<file path="config.mk">
export PLATFORM = ihp-sg13g2
export DESIGN_NAME = reaction_round_ctrl_flat
export DESIGN_NICKNAME = d
export VERILOG_FILES = /design/src/rtl/reaction_pkg.sv /design/src/rtl/reaction_round_ctrl_if.sv /design/src/rtl/ms_tick_gen.sv /design/src/rtl/reaction_round_ctrl.sv /design/src/flat_wrapper.sv
export SDC_FILE = /design/constraint.sdc
export NUM_CORES = 1
export LEC_CHECK = 0
export BUFFER_PORTS_ARGS = -buffer_cell sg13g2_buf_2
export CAP_MARGIN = 20
export CORE_MARGIN = 20
export CORE_UTILIZATION = 30
export CTS_BUF_LIST = sg13g2_buf_4
export CTS_CLUSTER_SIZE = 7
export DETAILED_ROUTE_END_ITERATION = 7
export HOLD_SLACK_MARGIN = 0.1
export PLACE_DENSITY = 0.54
export SETUP_SLACK_MARGIN = 0.05
export SLEW_MARGIN = 20
export SYNTH_ARGS = -nofsm -noshare
export SYNTH_HDL_FRONTEND = slang
export SYNTH_SLANG_ARGS = --single-unit
</file>
<file path="constraint.sdc">
create_clock -name clk -period 1.4 [get_ports clk]
set_input_delay 0.28 -clock clk [delete_from_list [all_inputs] [get_ports clk]]
set_output_delay 0.28 -clock clk [all_outputs]
set_load 0.1 [all_outputs]
</file>
<file path="src/rtl/reaction_pkg.sv">
// Shared types and constants for the reaction-game round sequencer.
package reaction_pkg;

  typedef enum logic [2:0] {
    StIdle   = 3'd0,
    StArm    = 3'd1,
    StGo     = 3'd2,
    StResult = 3'd3,
    StFoul   = 3'd4,
    StDone   = 3'd5
  } state_e;

  localparam int unsigned TIME_W = 14;
  localparam logic [TIME_W-1:0] MS_MAX = TIME_W'(9999);

  localparam int unsigned TICK_HW  = 50000;
  localparam int unsigned TICK_SIM = 5;

  localparam logic [15:0] LFSR_SEED = 16'hACE1;

  // Fibonacci LFSR, taps 16,14,13,11; never reaches zero from a non-zero seed.
  function automatic logic [15:0] lfsr_next(input logic [15:0] s);
    return {s[14:0], s[15] ^ s[13] ^ s[12] ^ s[10]};
  endfunction

endpackage

</file>
<file path="src/rtl/reaction_round_ctrl_if.sv">
// Player/display-side signal bundle of the round sequencer.
interface reaction_round_ctrl_if;
  import reaction_pkg::*;

  logic              start;
  logic              stop;
  logic              go;
  logic [TIME_W-1:0] run_ms;
  logic [TIME_W-1:0] result;
  logic [TIME_W-1:0] best;
  logic [2:0]        round;
  state_e            state;
  logic              valid;
  logic              false_start;
  logic              done;

  modport master (
    output start, stop,
    input  go, run_ms, result, best, round, state, valid, false_start, done
  );

  modport slave (
    input  start, stop,
    output go, run_ms, result, best, round, state, valid, false_start, done
  );

endinterface

</file>
<file path="src/rtl/ms_tick_gen.sv">
// Millisecond prescaler: one-cycle tick every Period cycles, restarted by clr.
module ms_tick_gen #(
  parameter int unsigned Period = 5
) (
  input  logic clk,
  input  logic rst_n,
  input  logic clr,
  output logic tick
);

  localparam int unsigned CntW = (Period > 1) ? $clog2(Period) : 1;
  localparam logic [CntW-1:0] Last = CntW'(Period - 1);

  logic [CntW-1:0] cnt_q, cnt_d;

  assign tick = (cnt_q == Last);

  always_comb begin
    cnt_d = cnt_q + CntW'(1);
    if (clr || tick) cnt_d = '0;
  end

  always_ff @(posedge clk or negedge rst_n) begin
    if (!rst_n) cnt_q <= '0;
    else        cnt_q <= cnt_d;
  end

endmodule

</file>
<file path="src/rtl/reaction_round_ctrl.sv">
// Multi-round reaction-game sequencer: random hold-off, GO lamp, ms timing, best tracking.
// Build option FALSE_START_PENALTY_EN: a false start scores MS_MAX and completes the round.
module reaction_round_ctrl
  import reaction_pkg::*;
#(
  parameter int unsigned SIM_MODE     = 0,
  parameter int unsigned ROUNDS       = 4,
  parameter int unsigned MIN_DELAY_MS = 1000,
  parameter int unsigned DELAY_BITS   = 11
) (
  input logic                   clk,
  input logic                   rst_n,
  reaction_round_ctrl_if.slave  bus
);

  localparam int unsigned TickPeriod = (SIM_MODE != 0) ? TICK_SIM : TICK_HW;
  localparam logic [15:0] RandMask   = 16'((32'd1 << DELAY_BITS) - 32'd1);
  localparam logic [2:0]  LastRound  = 3'(ROUNDS - 1);

  state_e            state_q, state_d;
  logic [15:0]       delay_q, delay_d;
  logic [TIME_W-1:0] run_ms_q, run_ms_d;
  logic [TIME_W-1:0] result_q, result_d;
  logic [TIME_W-1:0] best_q, best_d;
  logic [2:0]        round_q, round_d;
  logic              valid_q, valid_d;
  logic              false_q, false_d;
  logic [15:0]       lfsr_q;
  logic              tick;
  logic [16:0]       delay_sum;
  logic [15:0]       delay_load;

  assign delay_sum  = 17'(MIN_DELAY_MS) + {1'b0, lfsr_q & RandMask};
  assign delay_load = delay_sum[16] ? 16'hFFFF : delay_sum[15:0];

  // Prescaler restarts on every state change so each state sees a full first period.
  ms_tick_gen #(
    .Period (TickPeriod)
  ) u_tick (
    .clk   (clk),
    .rst_n (rst_n),
    .clr   (state_d != state_q),
    .tick  (tick)
  );

  always_comb begin
    state_d  = state_q;
    delay_d  = delay_q;
    run_ms_d = run_ms_q;
    result_d = result_q;
    best_d   = best_q;
    round_d  = round_q;
    valid_d  = 1'b0;
    false_d  = 1'b0;
    case (state_q)
      StIdle, StDone: begin
        if (bus.start) begin
          state_d = StArm;
          round_d = '0;
          best_d  = MS_MAX;
          delay_d = delay_load;
        end
      end
      StArm: begin
        if (bus.stop) begin
          false_d = 1'b1;
`ifdef FALSE_START_PENALTY_EN
          state_d  = StResult;
          result_d = MS_MAX;
          valid_d  = 1'b1;
`else
          state_d  = StFoul;
`endif
        end else if (tick) begin
          if (delay_q <= 16'd1) begin
            state_d  = StGo;
            delay_d  = '0;
            run_ms_d = '0;
          end else begin
            delay_d = delay_q - 16'd1;
          end
        end
      end
      StGo: begin
        if (bus.stop || run_ms_q == MS_MAX) begin
          state_d  = StResult;
          result_d = run_ms_q;
          valid_d  = 1'b1;
          if (run_ms_q < best_q) best_d = run_ms_q;
        end else if (tick) begin
          run_ms_d = run_ms_q + TIME_W'(1);
        end
      end
      StResult: begin
        if (bus.start) begin
          if (round_q == LastRound) begin
            state_d = StDone;
          end else begin
            state_d = StArm;
            round_d = round_q + 3'd1;
            delay_d = delay_load;
          end
        end
      end
      StFoul: begin
        if (bus.start) begin
          state_d = StArm;
          delay_d = delay_load;
        end
      end
      default: state_d = StIdle;
    endcase
  end

  always_ff @(posedge clk or negedge rst_n) begin
    if (!rst_n) begin
      state_q  <= StIdle;
      delay_q  <= '0;
      run_ms_q <= '0;
      result_q <= '0;
      best_q   <= MS_MAX;
      round_q  <= '0;
      valid_q  <= 1'b0;
      false_q  <= 1'b0;
      lfsr_q   <= LFSR_SEED;
    end else begin
      state_q  <= state_d;
      delay_q  <= delay_d;
      run_ms_q <= run_ms_d;
      result_q <= result_d;
      best_q   <= best_d;
      round_q  <= round_d;
      valid_q  <= valid_d;
      false_q  <= false_d;
      lfsr_q   <= lfsr_next(lfsr_q);
    end
  end

  assign bus.go          = (state_q == StGo);
  assign bus.run_ms      = run_ms_q;
  assign bus.result      = result_q;
  assign bus.best        = best_q;
  assign bus.round       = round_q;
  assign bus.state       = state_q;
  assign bus.valid       = valid_q;
  assign bus.false_start = false_q;
  assign bus.done        = (state_q == StDone);

endmodule
</file>
<file path="src/flat_wrapper.sv">
// flat-port wrapper written by rule: the top's interface ports become plain ports
module reaction_round_ctrl_flat import reaction_pkg::*;
#(
  parameter int unsigned SIM_MODE     = 0,
  parameter int unsigned ROUNDS       = 4,
  parameter int unsigned MIN_DELAY_MS = 1000,
  parameter int unsigned DELAY_BITS   = 11
)
  (clk, rst_n, bus_start, bus_stop, bus_go, bus_run_ms, bus_result, bus_best, bus_round, bus_state, bus_valid, bus_false_start, bus_done);
  reaction_round_ctrl_if bus_i ();
  input logic clk;
  input logic rst_n;
  input wire logic [$bits(bus_i.start)-1:0] bus_start;
  input wire logic [$bits(bus_i.stop)-1:0] bus_stop;
  output wire logic [$bits(bus_i.go)-1:0] bus_go;
  output wire logic [$bits(bus_i.run_ms)-1:0] bus_run_ms;
  output wire logic [$bits(bus_i.result)-1:0] bus_result;
  output wire logic [$bits(bus_i.best)-1:0] bus_best;
  output wire logic [$bits(bus_i.round)-1:0] bus_round;
  output wire logic [$bits(bus_i.state)-1:0] bus_state;
  output wire logic [$bits(bus_i.valid)-1:0] bus_valid;
  output wire logic [$bits(bus_i.false_start)-1:0] bus_false_start;
  output wire logic [$bits(bus_i.done)-1:0] bus_done;
  assign bus_i.start = bus_start;
  assign bus_i.stop = bus_stop;
  assign bus_go = bus_i.go;
  assign bus_run_ms = bus_i.run_ms;
  assign bus_result = bus_i.result;
  assign bus_best = bus_i.best;
  assign bus_round = bus_i.round;
  assign bus_state = bus_i.state;
  assign bus_valid = bus_i.valid;
  assign bus_false_start = bus_i.false_start;
  assign bus_done = bus_i.done;
  reaction_round_ctrl #(.SIM_MODE(SIM_MODE), .ROUNDS(ROUNDS), .MIN_DELAY_MS(MIN_DELAY_MS), .DELAY_BITS(DELAY_BITS)) u_core (.clk(clk), .rst_n(rst_n), .bus(bus_i));
endmodule
</file>
<file path="ihp-sg13g2_excerpts/config.mk">
# From ihp-sg13g2/config.mk (excerpt)
# A value set with ?= is a default, which the design's own settings replace.
export DONT_USE_CELLS += \
sg13g2_lgcp_1 \
sg13g2_sighold \
sg13g2_slgcp_1 \
sg13g2_dfrbp_2
export IO_PLACER_V ?= Metal2
export IO_PLACER_H ?= Metal3
export MIN_ROUTING_LAYER    ?= Metal2
export MAX_ROUTING_LAYER    ?= Metal5
</file>
<file path="ihp-sg13g2_excerpts/tech.lef">
# From ihp-sg13g2/lef/sg13g2_tech.lef (excerpt)
LAYER Metal2
  TYPE ROUTING ;
  DIRECTION VERTICAL ;
  PITCH 0.48 ;
  WIDTH 0.20 ;
END Metal2
LAYER Metal3
  TYPE ROUTING ;
  DIRECTION HORIZONTAL ;
  PITCH 0.42 ;
  WIDTH 0.20 ;
END Metal3
LAYER Metal4
  TYPE ROUTING ;
  DIRECTION VERTICAL ;
  PITCH 0.48 ;
  WIDTH 0.20 ;
END Metal4
LAYER Metal5
  TYPE ROUTING ;
  DIRECTION HORIZONTAL ;
  PITCH 0.42 ;
  WIDTH 0.20 ;
END Metal5
# From ihp-sg13g2/lef/sg13g2_stdcell.lef (excerpt)
SITE CoreSite
  CLASS CORE ;
  SIZE 0.48 BY 3.78 ;
END CoreSite
</file>
<file path="ihp-sg13g2_excerpts/setRC.tcl">
# From ihp-sg13g2/setRC.tcl (excerpt)
# kohm/um and pF/um, for estimates until the routed wires are extracted.
set_layer_rc -layer Metal2 -resistance 2.53519E-03 -capacitance 1.69121E-04
set_layer_rc -layer Metal3 -resistance 1.54329E-03 -capacitance 1.82832E-04
set_layer_rc -layer Metal4 -resistance 6.31424E-04 -capacitance 1.66454E-04
set_layer_rc -layer Metal5 -resistance 6.84051E-04 -capacitance 8.57431E-05
set_wire_rc -signal -resistance 2.07259E-03 -capacitance 1.73072E-04
set_wire_rc -clock -resistance 2.48603E-03 -capacitance 1.44812E-04
</file>
<file path="ihp-sg13g2_excerpts/cells.lib">
/* Excerpt of the cell library that the flow read, with its values unchanged. Cells: for some kinds
   of gate, the type with the most instances after synthesis of run 1. It also covers part of the
   worst setup path after synthesis of run 1. Some of that path's arcs have their delay table, with
   only the index points near the path's slews and loads. Of an arc's conditions, only those that
   set its delay on the path are kept. The other tables are samples, cut to their first index
   points. Other cells, attributes and tables are omitted. */
/* ihp-sg13g2/lib/sg13g2_stdcell_typ_1p20V_25C.lib */
library (sg13g2_stdcell_typ_1p20V_25C) {
  delay_model : table_lookup;
  capacitive_load_unit (1,pf);
  leakage_power_unit : "1pW";
  time_unit : "1ns";
  voltage_unit : "1V";
  nom_temperature : 25;
  nom_voltage : 1.2;
  operating_conditions (sg13g2_stdcell_typ_1p20V_25C) {
    process : 1;
    temperature : 25;
    voltage : 1.2;
  }
  power_lut_template (POWER_7x7ds1) {
    variable_1 : input_transition_time;
    variable_2 : total_output_net_capacitance;
  }
  lu_table_template (TIMING_DELAY_7x7ds1) {
    variable_1 : input_net_transition;
    variable_2 : total_output_net_capacitance;
  }
  power_lut_template (passive_POWER_7x1ds1) {
    variable_1 : input_transition_time;
  }
  cell (sg13g2_buf_2) {
    area : 9.072;
    pin (X) {
      direction : "output";
      function : "A";
      timing () {
        related_pin : "A";
        timing_sense : positive_unate;
        timing_type : combinational;
        cell_fall (TIMING_DELAY_7x7ds1) {
          index_1 ("0.0186, 0.0966, 0.174");
          index_2 ("0.001, 0.0468");
          values ( \
            "0.0610477, 0.122568", \
            "0.0973287, 0.160149", \
            "0.121182, 0.185907" \
          );
        }
      }
    }
    pin (A) {
      direction : "input";
      capacitance : 0.00261926;
      rise_capacitance : 0.002663;
      fall_capacitance : 0.00257552;
    }
  }
  cell (sg13g2_dfrbpq_1) {
    area : 48.9888;
    cell_leakage_power : 510.516;
    pin (Q) {
      direction : "output";
      function : "IQ";
      timing () {
        related_pin : "CLK";
        timing_sense : non_unate;
        timing_type : rising_edge;
        cell_rise (TIMING_DELAY_7x7ds1) {
          index_1 ("0.0186, 0.0966");
          index_2 ("0.0648, 0.108, 0.18");
          values ( \
            "0.336742, 0.456284, 0.655461", \
            "0.374646, 0.494267, 0.693571" \
          );
        }
      }
    }
    pin (CLK) {
      direction : "input";
      capacitance : 0.00276968;
      rise_capacitance : 0.00296935;
      fall_capacitance : 0.00253673;
      internal_power () {
        rise_power (passive_POWER_7x1ds1) {
          index_1 ("0.0186, 0.0966, 0.174");
          values ( \
            "0.0110468, 0.0106605, 0.0106869" \
          );
        }
      }
    }
    pin (D) {
      direction : "input";
      capacitance : 0.00141962;
      rise_capacitance : 0.00140953;
      fall_capacitance : 0.00142972;
    }
    pin (RESET_B) {
      direction : "input";
      capacitance : 0.00508666;
      rise_capacitance : 0.00509659;
      fall_capacitance : 0.00507838;
    }
    ff (IQ,IQN) {
      clear : "RESET_B'";
      clocked_on : "CLK";
      next_state : "D";
    }
  }
  cell (sg13g2_inv_1) {
    area : 5.4432;
    cell_leakage_power : 63.0032;
    pin (Y) {
      direction : "output";
      function : "!(A)";
      timing () {
        related_pin : "A";
        timing_sense : negative_unate;
        timing_type : combinational;
        cell_rise (TIMING_DELAY_7x7ds1) {
          index_1 ("0.0186, 0.0966");
          index_2 ("0.108, 0.18, 0.3");
          values ( \
            "0.318905, 0.518173, 0.849492", \
            "0.363448, 0.563548, 0.894211" \
          );
        }
      }
    }
    pin (A) {
      direction : "input";
      capacitance : 0.00286745;
      rise_capacitance : 0.0029192;
      fall_capacitance : 0.00281571;
    }
  }
  cell (sg13g2_nand2_1) {
    area : 7.2576;
    cell_leakage_power : 81.2456;
    pin (Y) {
      direction : "output";
      function : "!(A*B)";
    }
    pin (A) {
      direction : "input";
      capacitance : 0.00288593;
      rise_capacitance : 0.00292764;
      fall_capacitance : 0.00284422;
    }
    pin (B) {
      direction : "input";
      capacitance : 0.00297812;
      rise_capacitance : 0.00309603;
      fall_capacitance : 0.0028602;
    }
  }
  cell (sg13g2_nand3_1) {
    area : 9.072;
    pin (Y) {
      direction : "output";
      function : "!(A*B*C)";
      timing () {
        related_pin : "A";
        timing_sense : negative_unate;
        timing_type : combinational;
        cell_fall (TIMING_DELAY_7x7ds1) {
          index_1 ("0.0186, 0.0966, 0.174");
          index_2 ("0.001, 0.0234");
          values ( \
            "0.0439296, 0.180243", \
            "0.0694206, 0.217081", \
            "0.0856332, 0.252329" \
          );
        }
      }
    }
    pin (A) {
      direction : "input";
      capacitance : 0.00287977;
      rise_capacitance : 0.00291574;
      fall_capacitance : 0.0028438;
    }
    pin (B) {
      direction : "input";
      capacitance : 0.00300949;
      rise_capacitance : 0.00311491;
      fall_capacitance : 0.00290407;
    }
    pin (C) {
      direction : "input";
      capacitance : 0.00297917;
      rise_capacitance : 0.00310025;
      fall_capacitance : 0.00285809;
    }
  }
  cell (sg13g2_nor2_1) {
    area : 7.2576;
    cell_leakage_power : 82.9235;
    pin (Y) {
      direction : "output";
      function : "!(A+B)";
      timing () {
        related_pin : "B";
        timing_sense : negative_unate;
        timing_type : combinational;
        cell_rise (TIMING_DELAY_7x7ds1) {
          index_1 ("0.0966, 0.174, 0.3294");
          index_2 ("0.001, 0.0234");
          values ( \
            "0.0583183, 0.203188", \
            "0.0706742, 0.236449", \
            "0.0875366, 0.294866" \
          );
        }
      }
    }
    pin (A) {
      direction : "input";
      capacitance : 0.00304068;
      rise_capacitance : 0.00301218;
      fall_capacitance : 0.00306918;
    }
    pin (B) {
      direction : "input";
      capacitance : 0.00291906;
      rise_capacitance : 0.00299277;
      fall_capacitance : 0.00284534;
    }
  }
  cell (sg13g2_o21ai_1) {
    area : 9.072;
    cell_leakage_power : 126.64;
    pin (Y) {
      direction : "output";
      function : "!((A1+A2)*B1)";
      timing () {
        related_pin : "B1";
        timing_sense : negative_unate;
        timing_type : combinational;
        when : "(!A1 * A2)";
        cell_fall (TIMING_DELAY_7x7ds1) {
          index_1 ("0.0186, 0.0966");
          index_2 ("0.001, 0.0234, 0.039");
          values ( \
            "0.0305325, 0.125421, 0.189685", \
            "0.0513187, 0.164905, 0.230136" \
          );
        }
      }
      internal_power () {
        related_pin : "B1";
        rise_power (POWER_7x7ds1) {
          index_1 ("0.0186, 0.0966");
          index_2 ("0.001, 0.0234, 0.039");
          values ( \
            "0.00172614, 0.00224959, 0.00224182", \
            "0.00156982, 0.00200902, 0.00204874" \
          );
        }
      }
    }
    pin (A1) {
      direction : "input";
      capacitance : 0.00337155;
      rise_capacitance : 0.00346418;
      fall_capacitance : 0.00327892;
    }
    pin (A2) {
      direction : "input";
      capacitance : 0.0033406;
      rise_capacitance : 0.00352754;
      fall_capacitance : 0.00315366;
    }
    pin (B1) {
      direction : "input";
      capacitance : 0.00320963;
      rise_capacitance : 0.00329962;
      fall_capacitance : 0.00311964;
    }
  }
}
</file>
# Yosys cells after proc, flatten, opt, wreduce, memory -nomap -nowiden
# Index checks and enable logic that the tools add are counted.
[word_totals]
ff_bits = 98
input_bits = 4
output_inout_bits = 52
[op_classes]
n_addsub = 5
order_cmp = 2
eq_ne = 20
mux = 35
bitwise = 3
n_reduce_logical = 14
[ops]
columns = ["cell", "count"]
rows = [
  ["$mux 16", 8],
  ["$mux 14", 8],
  ["$pmux 14 s2", 2],
  ["$pmux 16 s3", 1],
  ["$mux 3", 10],
  ["$add 16x1->16 const B", 1],
  ["$eq 16x16->1 const B", 1],
  ["$le 16x1->1 const B", 1],
  ["$sub 16x1->16 const B", 1],
  ["$add 14x1->14 const B", 1],
  ["$eq 14x14->1 const B", 1],
  ["$lt 14x14->1", 1],
  ["$add 10x11->12 const A", 1],
  ["$ne 2x2->1 const B", 6],
  ["$pmux 3 s4", 1],
  ["$reduce_and 6->1", 2],
  ["$ne 2x1->1 const B", 5],
  ["$eq 3x2->1 const B", 3],
  ["$reduce_and 4->1", 2],
  ["$eq 3x3->1 const B", 2],
  ["$pmux 3 s2", 1],
  ["$reduce_bool 2->1", 3],
  ["$mux 1", 4],
  ["$add 3x1->3 const B", 1],
  ["9 further kinds", 12],
]

# Longest topological paths before layout
# Gate-level depths: netlist of run 1.
[logic_depth]
word_depth = 8
depth_mapped = 13

# By module
# From an unflattened synthesis of run 1, not the netlist that was laid out.
[unflattened]
cells_unflattened = 630
area_unflattened_um2 = 10044.0
[by_module_without_submodules]
columns = ["mod", "n_inst", "cells_each", "area_per_inst_um2"]
rows = [
  ["reaction_round_ctrl", 1, 547, 8558.0],
  ["ms_tick_gen", 1, 83, 1486.0],
]

# Worst setup path before layout of run 1
# OpenSTA, ideal clock, no wires.
[synth_path]
path_kind = "register to register"
from = "register u_core.state_q[1] (netlist: u_core.bus.state[1])"
to = "register u_core.best_q[9] (netlist: u_core.bus.best[9])"
setup_time_ns = 0.141
arrival_ns = 1.906
setup_slack_ns = -0.647
stages_incl_launch_ff = 12
n_path_buf = 3
period_less_slack_ns = 2.047
cell_sequence = "dfrbpq_1 inv_1 nor2_1 nand2b_1 buf_2 inv_1 and3_2 nand3_1 buf_4 buf_8 nand4_1 o21ai_1"
[synth_between]
word_cells_on_any_way = 10
classes_between = "5 x eq/ne; 1 x mux; 4 x reduce/logical"
[synth_rtl]
columns = ["element", "line_no", "source"]
rows = [
  ["from (decl)", "reaction_round_ctrl.sv:20", "state_e state_q, state_d;"],
  ["from (signal assigned)", "reaction_round_ctrl.sv:117", "state_q <= StIdle;"],
  ["from (signal assigned)", "reaction_round_ctrl.sv:127", "state_q <= state_d;"],
  ["$eq 3x2->1 *", "-", ""],
  ["named net bus_go", "flat_wrapper.sv:15", "output wire logic [$bits(bus_i.go)-1:0] bus_go;"],
  ["$ne 2x1->1 (no line) or $reduce_bool 2->1 (tied branches)", "-", ""],
  ["$reduce_and 4->1 (no line)", "-", ""],
  ["to (signal assigned)", "reaction_round_ctrl.sv:131", "best_q <= best_d;"],
  ["to (decl)", "reaction_round_ctrl.sv:24", "logic [TIME_W-1:0] best_q, best_d;"],
]
# The timed path passes the listed nets; every way through them passes the cells marked *.
# A chain may end at the register's enable or synchronous reset.

# Worst setup path after layout of run 1
[layout_path]
from = "register u_core.u_tick.cnt_q[11]"
to = "register u_core.run_ms_q[8] (netlist: u_core.bus.run_ms[8])"
[layout_between]
elab_chain_cells = 3
word_cells_on_any_way = 4
classes_between = "3 x eq/ne; 1 x reduce/logical"
[layout_lines]
columns = ["element", "line_no", "source"]
rows = [
  ["from (decl)", "ms_tick_gen.sv:14", "logic [CntW-1:0] cnt_q, cnt_d;"],
  ["from (signal assigned)", "ms_tick_gen.sv:25", "else cnt_q <= cnt_d;"],
  ["$eq 16x16->1 *", "ms_tick_gen.sv:16", "assign tick = (cnt_q == Last);"],
  ["$ne 2x2->1 (no line) or $ne 2x1->1 (tied branches)", "-", ""],
  ["$reduce_and 6->1 (no line) *", "-", ""],
  ["to (signal assigned)", "reaction_round_ctrl.sv:129", "run_ms_q <= run_ms_d;"],
  ["to (decl)", "reaction_round_ctrl.sv:22", "logic [TIME_W-1:0] run_ms_q, run_ms_d;"],
]
# Every way passes the cells marked *; elsewhere a longest branch is shown, timed or not.

# The excerpt's cells in the synthesized netlist of run 1
[synth_cell_usage]
columns = ["lib_cell", "count", "total_area_um2"]
rows = [
  ["dfrbpq_1", 98, 4800.9],
  ["o21ai_1", 70, 635.0],
  ["nor2_1", 52, 377.4],
  ["inv_1", 43, 234.1],
  ["nand2_1", 41, 297.6],
  ["nand3_1", 17, 154.2],
  ["buf_2", 12, 108.9],
  ["other types (30)", 220, 2626.7],
  ["total", 553, 9234.7],
]

# Worst setup path after synthesis of run 1, arc by arc
# OpenSTA, ideal clock, no wires.
[synth_launch]
path_kind = "register to register"
launch_clk_at_ns = 0.0000
[synth_path_arcs]
columns = ["lib_cell", "pins", "edges", "input_transition_ns", "fanout", "load_cap_pF", "cell_delay_ns", "t_out_ns"]
rows = [
  ["dfrbpq_1", "CLK -> Q", "rise -> rise", 0.0000, 3, 0.1116, 0.4573, 0.4573],
  ["inv_1", "A -> Y", "rise -> fall", 0.4568, 8, 0.0235, 0.2339, 0.6912],
  ["nor2_1", "B -> Y", "fall -> rise", 0.1706, 2, 0.0061, 0.1076, 0.7988],
  ["nand2b_1", "B -> Y", "rise -> fall", 0.1068, 1, 0.0026, 0.0707, 0.8695],
  ["buf_2", "A -> X", "fall -> fall", 0.0394, 6, 0.0162, 0.0912, 0.9608],
  ["inv_1", "A -> Y", "fall -> rise", 0.0383, 5, 0.1116, 0.3401, 1.3008],
  ["and3_2", "A -> X", "rise -> rise", 0.4548, 3, 0.0143, 0.2689, 1.5697],
  ["nand3_1", "A -> Y", "rise -> fall", 0.0694, 1, 0.0036, 0.0768, 1.6466],
  ["buf_4", "A -> X", "fall -> fall", 0.0626, 5, 0.0201, 0.0969, 1.7434],
  ["buf_8", "A -> X", "fall -> fall", 0.0316, 10, 0.0292, 0.0792, 1.8227],
  ["nand4_1", "C -> Y", "fall -> rise", 0.0269, 1, 0.0033, 0.0435, 1.8662],
  ["o21ai_1", "B1 -> Y", "rise -> fall", 0.0479, 1, 0.0014, 0.0403, 1.9064],
]
[synth_capture]
arrival_ns = 1.9064
t_required_ns = 1.2593
setup_slack_ns = -0.6471

==> flow_metrics.env, run 1 <==
export IMPL_power_frac_seq=0.600
export IMPL_synth_compound_gate_area_share=0.134
export IMPL_synth_nets=557
export IMPL_power_per_cell_area_mw_per_mm2=636
export IMPL_route_final_wire_length_mm=19.6
export IMPL_clkPwrFrac=0.159
export IMPL_num_fill_cells=1913
export IMPL_most_common_flop_cell_mapped_by_yosys="dfrbpq_1"
export IMPL_unrepaired_setup_endpoints_after_global_routing="yes"
export IMPL_cp_startpoint="u_core.u_tick.cnt_q[11]$_DFF_PN0_"
export IMPL_worst_setup_path_end_kind="register"
export IMPL_clock_tree_htree_level_count=4
export IMPL_clock_skew_final_ns=0.00856
export IMPL_share_of_the_synthesized_netlist_area_taken_by_xor_and_xnor_gates=0.0377
export IMPL_worst_r2r_setup_slack_ns=0.007
export IMPL_layout_drive_gt1_share=0.270
export IMPL_initial_core_util=0.310
export IMPL_post_route_min_period_ns=1.39
export IMPL_p_leak_uw=1.22
export IMPL_slew_limit_headroom=0.907
export IMPL_detailedPlace_worstSlack_ns=-0.0124
export IMPL_crit_path_max_fanout=7
export IMPL_grt_first_pass_wirelength_mm=29.7
export IMPL_vias_in_the_first_global_route=4484
export IMPL_num_tap_cells=0
export IMPL_hold_violations=0
export IMPL_timing_hold_worst_class="in -> reg"
export IMPL_antenna_found_initial=0
export IMPL_worstPathRequired_ns=1.57
export IMPL_antenna_cells=0
export IMPL_largest_net_degree_at_the_start_of_global_routing=17
export IMPL_p_comb_frac=0.241
export IMPL_fanout_violations=1
export IMPL_synth_ff_latch_count=98
export IMPL_detailed_route_drc_error_count=0
export IMPL_syn_cell_area_mm2=0.00924
export IMPL_number_of_cell_instances_on_the_worst_register_to_register_path=10
export IMPL_critical_path_startpoint_type="register"
export IMPL_synth_warnings=1
export IMPL_detailedRoute_firstPassIterationCount=4
export IMPL_gr_usage_metal3=0.0903
export IMPL_max_clock_path_buffers=2
export IMPL_finalCoreUtilization=0.373
export IMPL_failed_checks="max-fanout violations"
export IMPL_ir_worst_vdd_mv=7.41
export IMPL_synth_cells=553
export IMPL_timing_final_crit_share=0.995
export IMPL_whs_path_depth=2
export IMPL_max_freq_mhz=718
export IMPL_ant_nets=0
export IMPL_synth_mux_area_fraction=0.0118
export IMPL_power_net_switching_uw=1800
export IMPL_gr_usage_metal2=0.137
export IMPL_sw_frac_of_total=0.254
export IMPL_worst_pin_slew_ns=0.233
export IMPL_detailedPlacementHpwl_mm=14.8
export IMPL_core_area_mm2=0.0298
export IMPL_report_final_setup_viol=0
export IMPL_globalRouteOverflowTotal=0
export IMPL_yosys_area_share_simple=0.216
export IMPL_wl_metal4_um=568
export IMPL_drv_cap=0
export IMPL_detail_route_iter0_violations=200
export IMPL_hold_path_startpoint="bus_start"
export IMPL_clock_tree_root_cell="buf_4"
export IMPL_worstReg2RegEnd="u_core.bus.run_ms[8]$_DFFE_PN0P_"
export IMPL_crit_arrival_ns=1.57
export IMPL_groute_usage_overall=0.0556
export IMPL_numClockSinks=98
export IMPL_synth_avg_cell_area_um2=16.7
export IMPL_via_total_after_detailed_routing=4547
export IMPL_wl_metal3_mm=8.59
export IMPL_avgViaCountPerCell=6.16
export IMPL_worst_slack_ns=0.00719
export IMPL_ioPinCount=56
export IMPL_multi_input_area_mm2=0.00388
export IMPL_avgRoutedWirePerCell_um=26.6
export IMPL_clk_pin_slew_ns=0.05
export IMPL_dominant_combinational_cell_family_by_area_after_synthesis="simple AND/OR/NAND/NOR gates"
export IMPL_rows=45
export IMPL_cellInternalPower_uw=5270
export IMPL_buffer_ports_inserted=55
export IMPL_die_w_um=215
export IMPL_areaGrowthSynthToFinish_pct=20.4
export IMPL_finalNetCount=730
export IMPL_run_status="finished with violations"
export IMPL_die_y_um=215
export IMPL_grt_most_used_layer="Metal2"
export IMPL_critPathKind="reg -> reg"
export IMPL_tritoncts_num_buffers=17
export IMPL_grtUsagemetal4=0
export IMPL_finalMaxSlewViolations=0
export IMPL_routedLengthmetal2_mm=10.4
export IMPL_timing_hold_worst_endpoint="u_core.bus.round[2]$_DFFE_PN0P_"
export IMPL_clock_tree_from_tritoncts="done"
export IMPL_design_die_area_mm2=0.0464
export IMPL_routabilityCongestion=0.471
export IMPL_synth_yosys_seq_area_share=0.520
export IMPL_synth_distinct_cells=37
export IMPL_clkLatencyLatePin_ns=0.30
export IMPL_area_sequential_mm2=0.00486
export IMPL_r2r_start="u_core.u_tick.cnt_q[11]$_DFF_PN0_"
## cell usage after synthesis (2+ instances only)
library cell,n,area [um^2]
a21o_1,5,63.5
a21oi_1,30,272
a21oi_2,2,29.0
a221oi_1,4,58.1
a22oi_1,15,163
and2_1,12,109
and3_1,2,25.4
and4_1,3,43.5
buf_1,11,79.8
buf_2,12,109
buf_4,6,87.1
buf_8,10,236
dfrbpq_1,98,4800
inv_1,43,234
mux2_1,6,109
nand2_1,41,298
nand2b_1,14,127
nand2b_2,2,29.0
nand3_1,17,154
nand3b_1,3,38.1
nand4_1,20,218
nor2_1,52,377
nor2_2,2,21.8
nor2b_1,8,72.6
nor3_1,13,118
nor4_1,4,43.5
nor4_2,5,109
o21ai_1,70,635
or2_1,6,54.4
or3_1,5,63.5
or4_1,4,58.1
xnor2_1,12,174
xor2_1,12,174
## how the worst max path moves through the flow
stage,depth (start not counted),endpoint
2_1_floorplan,12,u_core.bus.best[11]$_DFFE_PN0P_
3_3_place_gp,7,u_core.bus.result[8]$_DFFE_PN0P_
3_5_place_dp,7,u_core.bus.result[8]$_DFFE_PN0P_
4_1_cts,4,bus_done
5_1_grt,9,u_core.bus.run_ms[5]$_DFFE_PN0P_
6_report,10,u_core.bus.run_ms[8]$_DFFE_PN0P_
## flip-flops by register name, summed over array words and instances, names as in the netlist
name and cells:
u_core.bus.run_ms 14, u_core.bus.best 14, u_core.lfsr_q 16, u_core.bus.round 3, u_core.bus.false_start 1, u_core.bus.result 14
u_core.u_tick.cnt_q 16, u_core.bus.valid 1, u_core.bus.state 3, u_core.delay_q 16
## power groups by stage
stage	Clock, uW	Sequential (uW)	Combinational [uW]
floorplan	0	4390	926
global placement	0	4270	1390
detailed placement	0	4280	1410
CTS	1180	4230	1450
global route	1290	4250	1830
finish	1130	4240	1700
## area by class of cell
type                            instances  share of cell area
Sequential cell                        98               0.437
Multi-Input combinational cell        373               0.349
Timing Repair Buffer                  193               0.164
Clock buffer                           17              0.0222
Inverter                               43              0.0219
Clock inverter                         14             0.00686
## placed cells by master, fill, tap and decap left out, types with 2 or more instances in the layout
cell / instances
a21o_1: 5
a21oi_1: 23
a21oi_2: 9
a221oi_1: 4
a22oi_1: 15
and2_1: 12
and3_1: 2
and4_1: 2
buf_1: 100
buf_2: 73
buf_4: 24
buf_8: 12
dfrbpq_1: 68
dfrbpq_2: 30
inv_1: 54
inv_2: 2
mux2_1: 6
nand2_1: 39
nand2_2: 3
nand2b_1: 13
nand2b_2: 3
nand3_1: 17
nand3b_1: 3
nand4_1: 20
nor2_1: 30
nor2_2: 24
nor2b_1: 5
nor2b_2: 4
nor3_1: 10
nor3_2: 3
nor4_1: 2
nor4_2: 7
o21ai_1: 70
or2_1: 6
or3_1: 5
or4_1: 4
xnor2_1: 12
xor2_1: 12
## critical path: stages (launching register included)
cell	delay [ns]
dfrbpq_2	0.20
nor4_2	0.14
and4_1	0.18
nand3_1	0.10
buf_1	0.09
buf_2	0.07
or2_1	0.13
nor2_2	0.13
buf_1	0.11
a21oi_2	0.06
a21oi_2	0.06
## metal layers
layer,vias to the layer above,share of wire
Metal1,2327,-
Metal2,2080,0.53
Metal4,6,0.029
Metal5,-,0.00087
Metal3,134,0.44
## timing repair
action / in CTS / in global routing
hold buffers: 0 / 0
setup endpoints to repair: 46 / 74
cloned: 0 / 0
setup buffers: 12 / 34
pin swaps: 8 / 51
hold endpoints to repair: 0 / 0
gates resized for setup: 14 / 77
## cell families (layout without fill, tap and decap cells)
kind of cell	after synthesis	after routing
AO/OA/AOI/OAI	127	127
XOR/XNOR	24	24
buffers and inverters	82	267
flip-flops	98	98
multiplexers	6	6
AND/OR/NAND/NOR	216	216
## through the flow
step	cells	power (uW)	instance area [um^2]	setup TNS [ns]	hold WS [ns]
finish	738	7070	11100	0	0.189
global route	738	7370	11100	-1.50	0.162
CTS	707	6850	10600	0	0.165
detailed placement	664	5690	10100	-0.0140	0.199
global placement	664	5660	10100	0	0.204
floorplan	553	5320	9350	-5.53	0.194
(Power assumes the default switching activity.)
==> inputs of run 2 (changes only) <==
ABC_AREA = 1   (was not set)
CELL_PAD_IN_SITES_DETAIL_PLACEMENT = 0   (was not set)
CELL_PAD_IN_SITES_GLOBAL_PLACEMENT = 1   (was not set)
PLACE_DENSITY = 0.65   (was 0.54)
TNS_END_PERCENT = 1   (was not set)
==> flow_metrics.env, run 2 <==
export IMPL_run_status="finished with violations"
export IMPL_failed_checks="max-fanout violations, negative setup slack"
export IMPL_hold_violations=0
export IMPL_synth_ff_latch_count=98
export IMPL_timing_hold_worst_class="reg -> reg"
export IMPL_clock_skew_final_ns=0.0102
export IMPL_timing_final_crit_share=1.06
export IMPL_most_common_flop_cell_mapped_by_yosys="dfrbpq_1"
export IMPL_post_route_min_period_ns=1.48
export IMPL_synth_area_top_cells="dfrbpq_1, nand2_1, o21ai_1"
export IMPL_unrepaired_setup_endpoints_after_global_routing="yes"
export IMPL_initial_core_util=0.306
export IMPL_worst_setup_path_end_kind="register"
export IMPL_routedLengthmetal2_mm=9.78
export IMPL_num_tap_cells=0
export IMPL_critPathKind="reg -> reg"
export IMPL_area_sequential_mm2=0.00484
export IMPL_drv_cap=0
export IMPL_route_final_wire_length_mm=18.8
export IMPL_slew_limit_headroom=0.895
export IMPL_multi_input_area_mm2=0.00370
export IMPL_max_freq_mhz=676
export IMPL_die_w_um=213
export IMPL_detailed_route_drc_error_count=0
export IMPL_antenna_found_initial=0
export IMPL_wp_depth=13
export IMPL_synth_warnings=1
export IMPL_critical_path_max_stage_delay_ns=0.20
export IMPL_design_die_area_mm2=0.0453
export IMPL_largest_net_degree_at_the_start_of_global_routing=17
export IMPL_worst_pin_slew_ns=0.263
export IMPL_whs_path_depth=0
export IMPL_synth_cells_most_frequent="dfrbpq_1, nand2_1, inv_1, nor2_1, o21ai_1"
export IMPL_globalRouteOverflowTotal=0
export IMPL_placedInstanceArea_mm2=0.0106
export IMPL_synth_yosys_seq_area_share=0.535
export IMPL_fin_area_mm2=0.0113
export IMPL_clk_pin_slew_ns=0.05
export IMPL_ir_worst_vdd_mv=8.09
export IMPL_worst_slack_ns=-0.0787
export IMPL_syn_cell_area_mm2=0.00897
export IMPL_clkLatencyLatePin_ns=0.30
export IMPL_buffer_ports_inserted=55
export IMPL_rows=45
export IMPL_ioPinCount=56
export IMPL_vias_in_the_first_global_route=4709
export IMPL_synth_distinct_cells=33
export IMPL_synth_cells=584
export IMPL_final_common_cell="buf_1"
export IMPL_clock_tree_htree_level_count=4
export IMPL_detailedPlacementHpwl_mm=14.7
export IMPL_avgViaCountPerCell=5.48
export IMPL_number_of_cell_instances_on_the_worst_register_to_register_path=13
export IMPL_layout_drive_gt1_share=0.275
export IMPL_max_clock_path_buffers=2
export IMPL_crit_path_max_fanout=8
export IMPL_areaGrowthSynthToFinish_pct=26.1
export IMPL_groute_usage_overall=0.0568
export IMPL_layout_common_cells="buf_1, inv_1, nand2_1, buf_2, dfrbpq_1"
export IMPL_wl_metal4_um=333
export IMPL_detailedRoute_firstPassIterationCount=4
export IMPL_clock_tree_root_cell="buf_4"
export IMPL_tritoncts_num_buffers=17
export IMPL_crit_arrival_ns=1.65
export IMPL_core_area_mm2=0.0293
export IMPL_synth_avg_cell_area_um2=15.4
export IMPL_antenna_cells=0
export IMPL_top_count_cell_post_synth="dfrbpq_1"
export IMPL_via_total_after_detailed_routing=4458
export IMPL_worstPathRequired_ns=1.57
export IMPL_routabilityCongestion=0.502
export IMPL_stdcell_count=814
export IMPL_critical_path_cell_by_cell="inv_2 > nand4_1 > nor3_1 > nand3_1 > buf_4 > nor2_2 > inv_1 > o21ai_1 > nor2_1 > nor2b_1 > o21ai_1 > buf_4 > nor3_2"
export IMPL_synth_largest_area_cell="dfrbpq_1"
export IMPL_finalNetCount=805
export IMPL_num_fill_cells=1923
export IMPL_wl_metal3_mm=8.66
export IMPL_synth_nets=588
export IMPL_clock_tree_from_tritoncts="done"
export IMPL_critical_path_startpoint_type="register"
export IMPL_detail_route_iter0_violations=167
export IMPL_p_leak_uw=1.17
export IMPL_ant_nets=0
export IMPL_path_delay_family="simple AND/OR/NAND/NOR gates"
export IMPL_numClockSinks=98
export IMPL_crit_slowest_cell="dfrbpq_2"
export IMPL_place_inst=777
export IMPL_reg_largest_list="u_core.delay_q (16), u_core.lfsr_q (16), u_core.u_tick.cnt_q (16)"
export IMPL_avgRoutedWirePerCell_um=23.1
export IMPL_grt_first_pass_wirelength_mm=29.9
export IMPL_power_per_cell_area_mw_per_mm2=607
export IMPL_finalMaxSlewViolations=0
export IMPL_fanout_violations=1
export IMPL_critical_path_n_buffers_inverters=4
export IMPL_die_y_um=213
export IMPL_area_share_of_the_largest_cell_type_after_synthesis=0.535
export IMPL_report_final_setup_viol=22
==> run 2: cell count changes in the layout (fill, tap and decap cells not counted), sizes merged, moves of 7 or more <==
cell and delta:
nand2 +61, buf +20, and2 -9, inv +46, nand2b -10, nor2 +28, xor2 -8, xnor2 -7
o21ai -10, nor3 +16, nand4 -13
==> run 2: what timing repair did <==
| item | CTS | global route |
|---|---|---|
| pin swaps | 8 | 10 |
| setup buffers | 2 | 3 |
| hold buffers | 0 | 0 |
| setup endpoints to repair | 69 | 75 |
| gates resized for setup | 37 | 32 |
==> run 2: area by class of cell <==
type,count,share of cell area
sequential,98,0.428
multi-input combinational,383,0.327
timing repair buffer,213,0.171
inverter,88,0.0452
clock inverter,15,0.00722
clock buffer,17,0.0218
==> run 2: routing by layer <==
metal / track usage / share of wire / up-vias
Metal5: 0 / 0 / -
Metal4: 0.000395 / 0.018 / 0
Metal1: - / - / 2418
Metal2: 0.134 / 0.52 / 1987
Metal3: 0.0971 / 0.46 / 53
==> run 2: final timing paths <==
check	start	endpoint	slack, ns
worst max-delay path	u_core.u_tick.cnt_q[10]$_DFF_PN0_	u_core.u_tick.cnt_q[7]$_DFF_PN0_	-0.08
min in group asynchronous	rst_n	u_core.lfsr_q[14]$_DFF_PN0_	0.28
worst min-delay path	u_core.lfsr_q[1]$_DFF_PN0_	u_core.lfsr_q[2]$_DFF_PN0_	0.22
worst min register to register	u_core.lfsr_q[1]$_DFF_PN0_	u_core.lfsr_q[2]$_DFF_PN0_	0.22
max in group asynchronous	rst_n	u_core.lfsr_q[4]$_DFF_PN0_	0.69
worst max register to register	u_core.u_tick.cnt_q[10]$_DFF_PN0_	u_core.u_tick.cnt_q[7]$_DFF_PN0_	-0.08
==> run 2: report_power, final <==
| group | switching, uW | internal, uW | total, uW |
|---|---|---|---|
| registers | 102 | 4070 | 4170 |
| logic | 1020 | 555 | 1570 |
| clock network | 647 | 477 | 1130 |
| total | 1770 | 5100 | 6870 |
==> run 2: cells by family (layout without fill, tap and decap cells) <==
family | after synthesis | after routing | synth area share
simple gates | 270 | 270 | 0.264
compound gates | 103 | 103 | 0.110
buf+inv | 103 | 333 | 0.0736
flops | 98 | 98 | 0.535
mux | 1 | 1 | 0.00202
xor+xnor | 9 | 9 | 0.0146
==> run 2: worst reg2reg max path, stage delays in order, from the launching register on <==
cell      delay (ns)
dfrbpq_2        0.20
inv_2           0.03
nand4_1         0.15
nor3_1          0.13
nand3_1         0.11
buf_4           0.10
nor2_2          0.05
inv_1           0.04
o21ai_1         0.11
nor2_1          0.05
nor2b_1         0.06
o21ai_1         0.09
buf_4           0.14
nor3_2          0.09
==> run 2: stage by stage <==
stage	util	total power [uW]	hold WS, ns	setup TNS, ns	worst slack, ns
finish	0.386	6870	0.218	-0.880	-0.0787
global route	0.386	7190	0.215	-6.83	-0.220
CTS	0.381	6880	0.217	-0.898	-0.0665
detailed placement	0.362	5690	0.199	-3.54	-0.127
global placement	0.362	5670	0.197	-1.99	-0.0919
floorplan	-	5150	0.193	-4.09	-0.141
==> inputs of run 3 (changes only) <==
PLACE_DENSITY = 0.59   (was 0.65)
==> flow_metrics.env, run 3 (synthesized netlist as in run 2, its figures left out) <==
export IMPL_run_status="finished with violations"
export IMPL_failed_checks="max-fanout violations, negative setup slack"
export IMPL_finalNetCount=806
export IMPL_cellInternalPower_uw=5100
export IMPL_via_total_after_detailed_routing=4441
export IMPL_unrepaired_setup_endpoints_after_global_routing="yes"
export IMPL_detailedPlacementHpwl_mm=15.0
export IMPL_route_final_wire_length_mm=19.0
export IMPL_power_net_switching_uw=1760
export IMPL_hold_violations=0
export IMPL_area_sequential_mm2=0.00483
export IMPL_detailedRoute_firstPassIterationCount=4
export IMPL_die_y_um=213
export IMPL_clkLatencyLatePin_ns=0.31
export IMPL_ioPinCount=56
export IMPL_p_leak_uw=1.17
export IMPL_vias_in_the_first_global_route=4690
export IMPL_reg_largest_list="u_core.delay_q (16), u_core.lfsr_q (16), u_core.u_tick.cnt_q (16)"
export IMPL_slew_limit_headroom=0.903
export IMPL_post_route_min_period_ns=1.48
export IMPL_finalMaxSlewViolations=0
export IMPL_p_comb_frac=0.229
export IMPL_critical_path_max_stage_delay_ns=0.19
export IMPL_detailedPlace_worstSlack_ns=-0.166
export IMPL_design_die_area_mm2=0.0453
export IMPL_path_delay_family="simple AND/OR/NAND/NOR gates"
export IMPL_avgRoutedWirePerCell_um=23.3
export IMPL_layout_drive_gt1_share=0.245
export IMPL_hold_buffers=0
export IMPL_timing_hold_worst_class="reg -> reg"
export IMPL_globalRouteOverflowTotal=0
export IMPL_avgViaCountPerCell=5.45
export IMPL_num_tap_cells=0
export IMPL_crit_arrival_ns=1.65
export IMPL_initial_core_util=0.306
export IMPL_core_area_mm2=0.0293
export IMPL_detailed_route_drc_error_count=0
export IMPL_routabilityCongestion=0.509
export IMPL_numClockSinks=98
export IMPL_multi_input_area_mm2=0.00363
export IMPL_ir_worst_vdd_mv=12.7
export IMPL_clock_skew_final_ns=0.0127
export IMPL_detail_route_iter0_violations=155
export IMPL_buffer_ports_inserted=55
export IMPL_clock_tree_root_cell="buf_4"
export IMPL_tritoncts_num_buffers=17
export IMPL_power_per_cell_area_mw_per_mm2=616
export IMPL_max_freq_mhz=677
export IMPL_layout_common_cells="buf_1, inv_1, nand2_1, dfrbpq_1, buf_2"
export IMPL_fanout_violations=1
export IMPL_drv_cap=0
export IMPL_antenna_found_initial=0
export IMPL_worst_slack_ns=-0.0768
export IMPL_timing_final_crit_share=1.05
export IMPL_critical_path_cell_by_cell="inv_2 > nand4_1 > nor3_1 > nand3_1 > buf_4 > buf_1 > o21ai_1 > nand2_1 > buf_4 > nor2_2 > buf_2 > nand2b_1 > o21ai_1"
export IMPL_crit_slowest_cell="dfrbpq_1"
export IMPL_clk_pin_slew_ns=0.05
export IMPL_worst_pin_slew_ns=0.243
export IMPL_setup_tns_final_ns=-1.64
export IMPL_clock_tree_from_tritoncts="done"
export IMPL_power_frac_seq=0.606
export IMPL_antenna_cells=0
export IMPL_rows=45
export IMPL_worst_setup_path_end_kind="register"
export IMPL_die_w_um=213
export IMPL_grt_first_pass_wirelength_mm=29.7
export IMPL_largest_net_degree_at_the_start_of_global_routing=17
export IMPL_num_fill_cells=1938
export IMPL_ant_nets=0
export IMPL_clkPwrFrac=0.165
export IMPL_total_power_uw=6860
export IMPL_sw_frac_of_total=0.257
export IMPL_crit_path_max_fanout=5
export IMPL_max_clock_path_buffers=2
export IMPL_worstPathRequired_ns=1.57
export IMPL_final_common_cell="buf_1"
export IMPL_critical_path_startpoint_type="register"
export IMPL_critPathKind="reg -> reg"
export IMPL_groute_usage_overall=0.0572
export IMPL_report_final_setup_viol=40
export IMPL_areaGrowthSynthToFinish_pct=24.2
export IMPL_critical_path_n_buffers_inverters=5
export IMPL_clock_tree_htree_level_count=4
## run 3: changes by cell type in the layout (fill, tap and decap cells not counted), sizes merged
cell	change
buf	+1
## run 3: per-stage QoR
stage,instances,hold slack (ns),instance area (um^2),utilization
detailed placement,777,0.203,10500,0.360
floorplan,584,0.193,9020,-
finish,815,0.211,11100,0.380
global placement,777,0.198,10500,0.360
global route,815,0.214,11100,0.380
CTS,811,0.209,11000,0.376
## run 3: worst reg2reg max path: stages, from the launching register on
cell and delay, ns:
dfrbpq_1 0.19, inv_2 0.03, nand4_1 0.14, nor3_1 0.13, nand3_1 0.10, buf_4 0.10, buf_1 0.07, o21ai_1 0.08
nand2_1 0.06, buf_4 0.09, nor2_2 0.12, buf_2 0.12, nand2b_1 0.06, o21ai_1 0.04
## run 3: per-layer routing
metal	up-vias	wire (um)	track usage
Metal5	-	0	0
Metal3	52	9010	0.101
Metal4	0	289	0.00168
Metal2	1961	9650	0.130
Metal1	2428	-	-
## run 3: power groups by stage
stage / logic (uW) / registers (uW) / clock network (uW)
after detailed placement: 1490 / 4200 / 0
after floorplan: 726 / 4430 / 0
after global routing: 1730 / 4170 / 1300
after CTS: 1540 / 4160 / 1190
final: 1570 / 4160 / 1130
after global placement: 1480 / 4200 / 0
## run 3: what timing repair did
action | in CTS | in global routing
pin swaps | 7 | 7
setup endpoints to repair | 71 | 73
setup buffers | 2 | 4
cloned | 0 | 0
resized for setup | 31 | 16
## run 3: cell type report
type                            instances  area share
Clock inverter                         15     0.00733
Clock buffer                           17      0.0221
Sequential cell                        98       0.434
Multi-Input combinational cell        383       0.325
Inverter                               88      0.0449
Timing Repair Buffer                  214       0.166
## run 3: path summary, 6_finish.rpt
path / startpoint / endpoint / slack, ns / depth (start not counted)
setup / recovery: u_core.u_tick.cnt_q[10]$_DFF_PN0_ / u_core.delay_q[14]$_DFFE_PN0P_ / -0.08 / 13
hold / removal: u_core.lfsr_q[8]$_DFF_PN0_ / u_core.lfsr_q[9]$_DFF_PN0_ / 0.21 / 0
setup reg to reg: u_core.u_tick.cnt_q[10]$_DFF_PN0_ / u_core.delay_q[14]$_DFFE_PN0P_ / -0.08 / 13
hold reg to reg: u_core.lfsr_q[8]$_DFF_PN0_ / u_core.lfsr_q[9]$_DFF_PN0_ / 0.21 / 0
max in group asynchronous: rst_n / u_core.u_tick.cnt_q[10]$_DFF_PN0_ / 0.74 / 3
min in group asynchronous: rst_n / u_core.bus.run_ms[4]$_DFFE_PN0P_ / 0.33 / 2
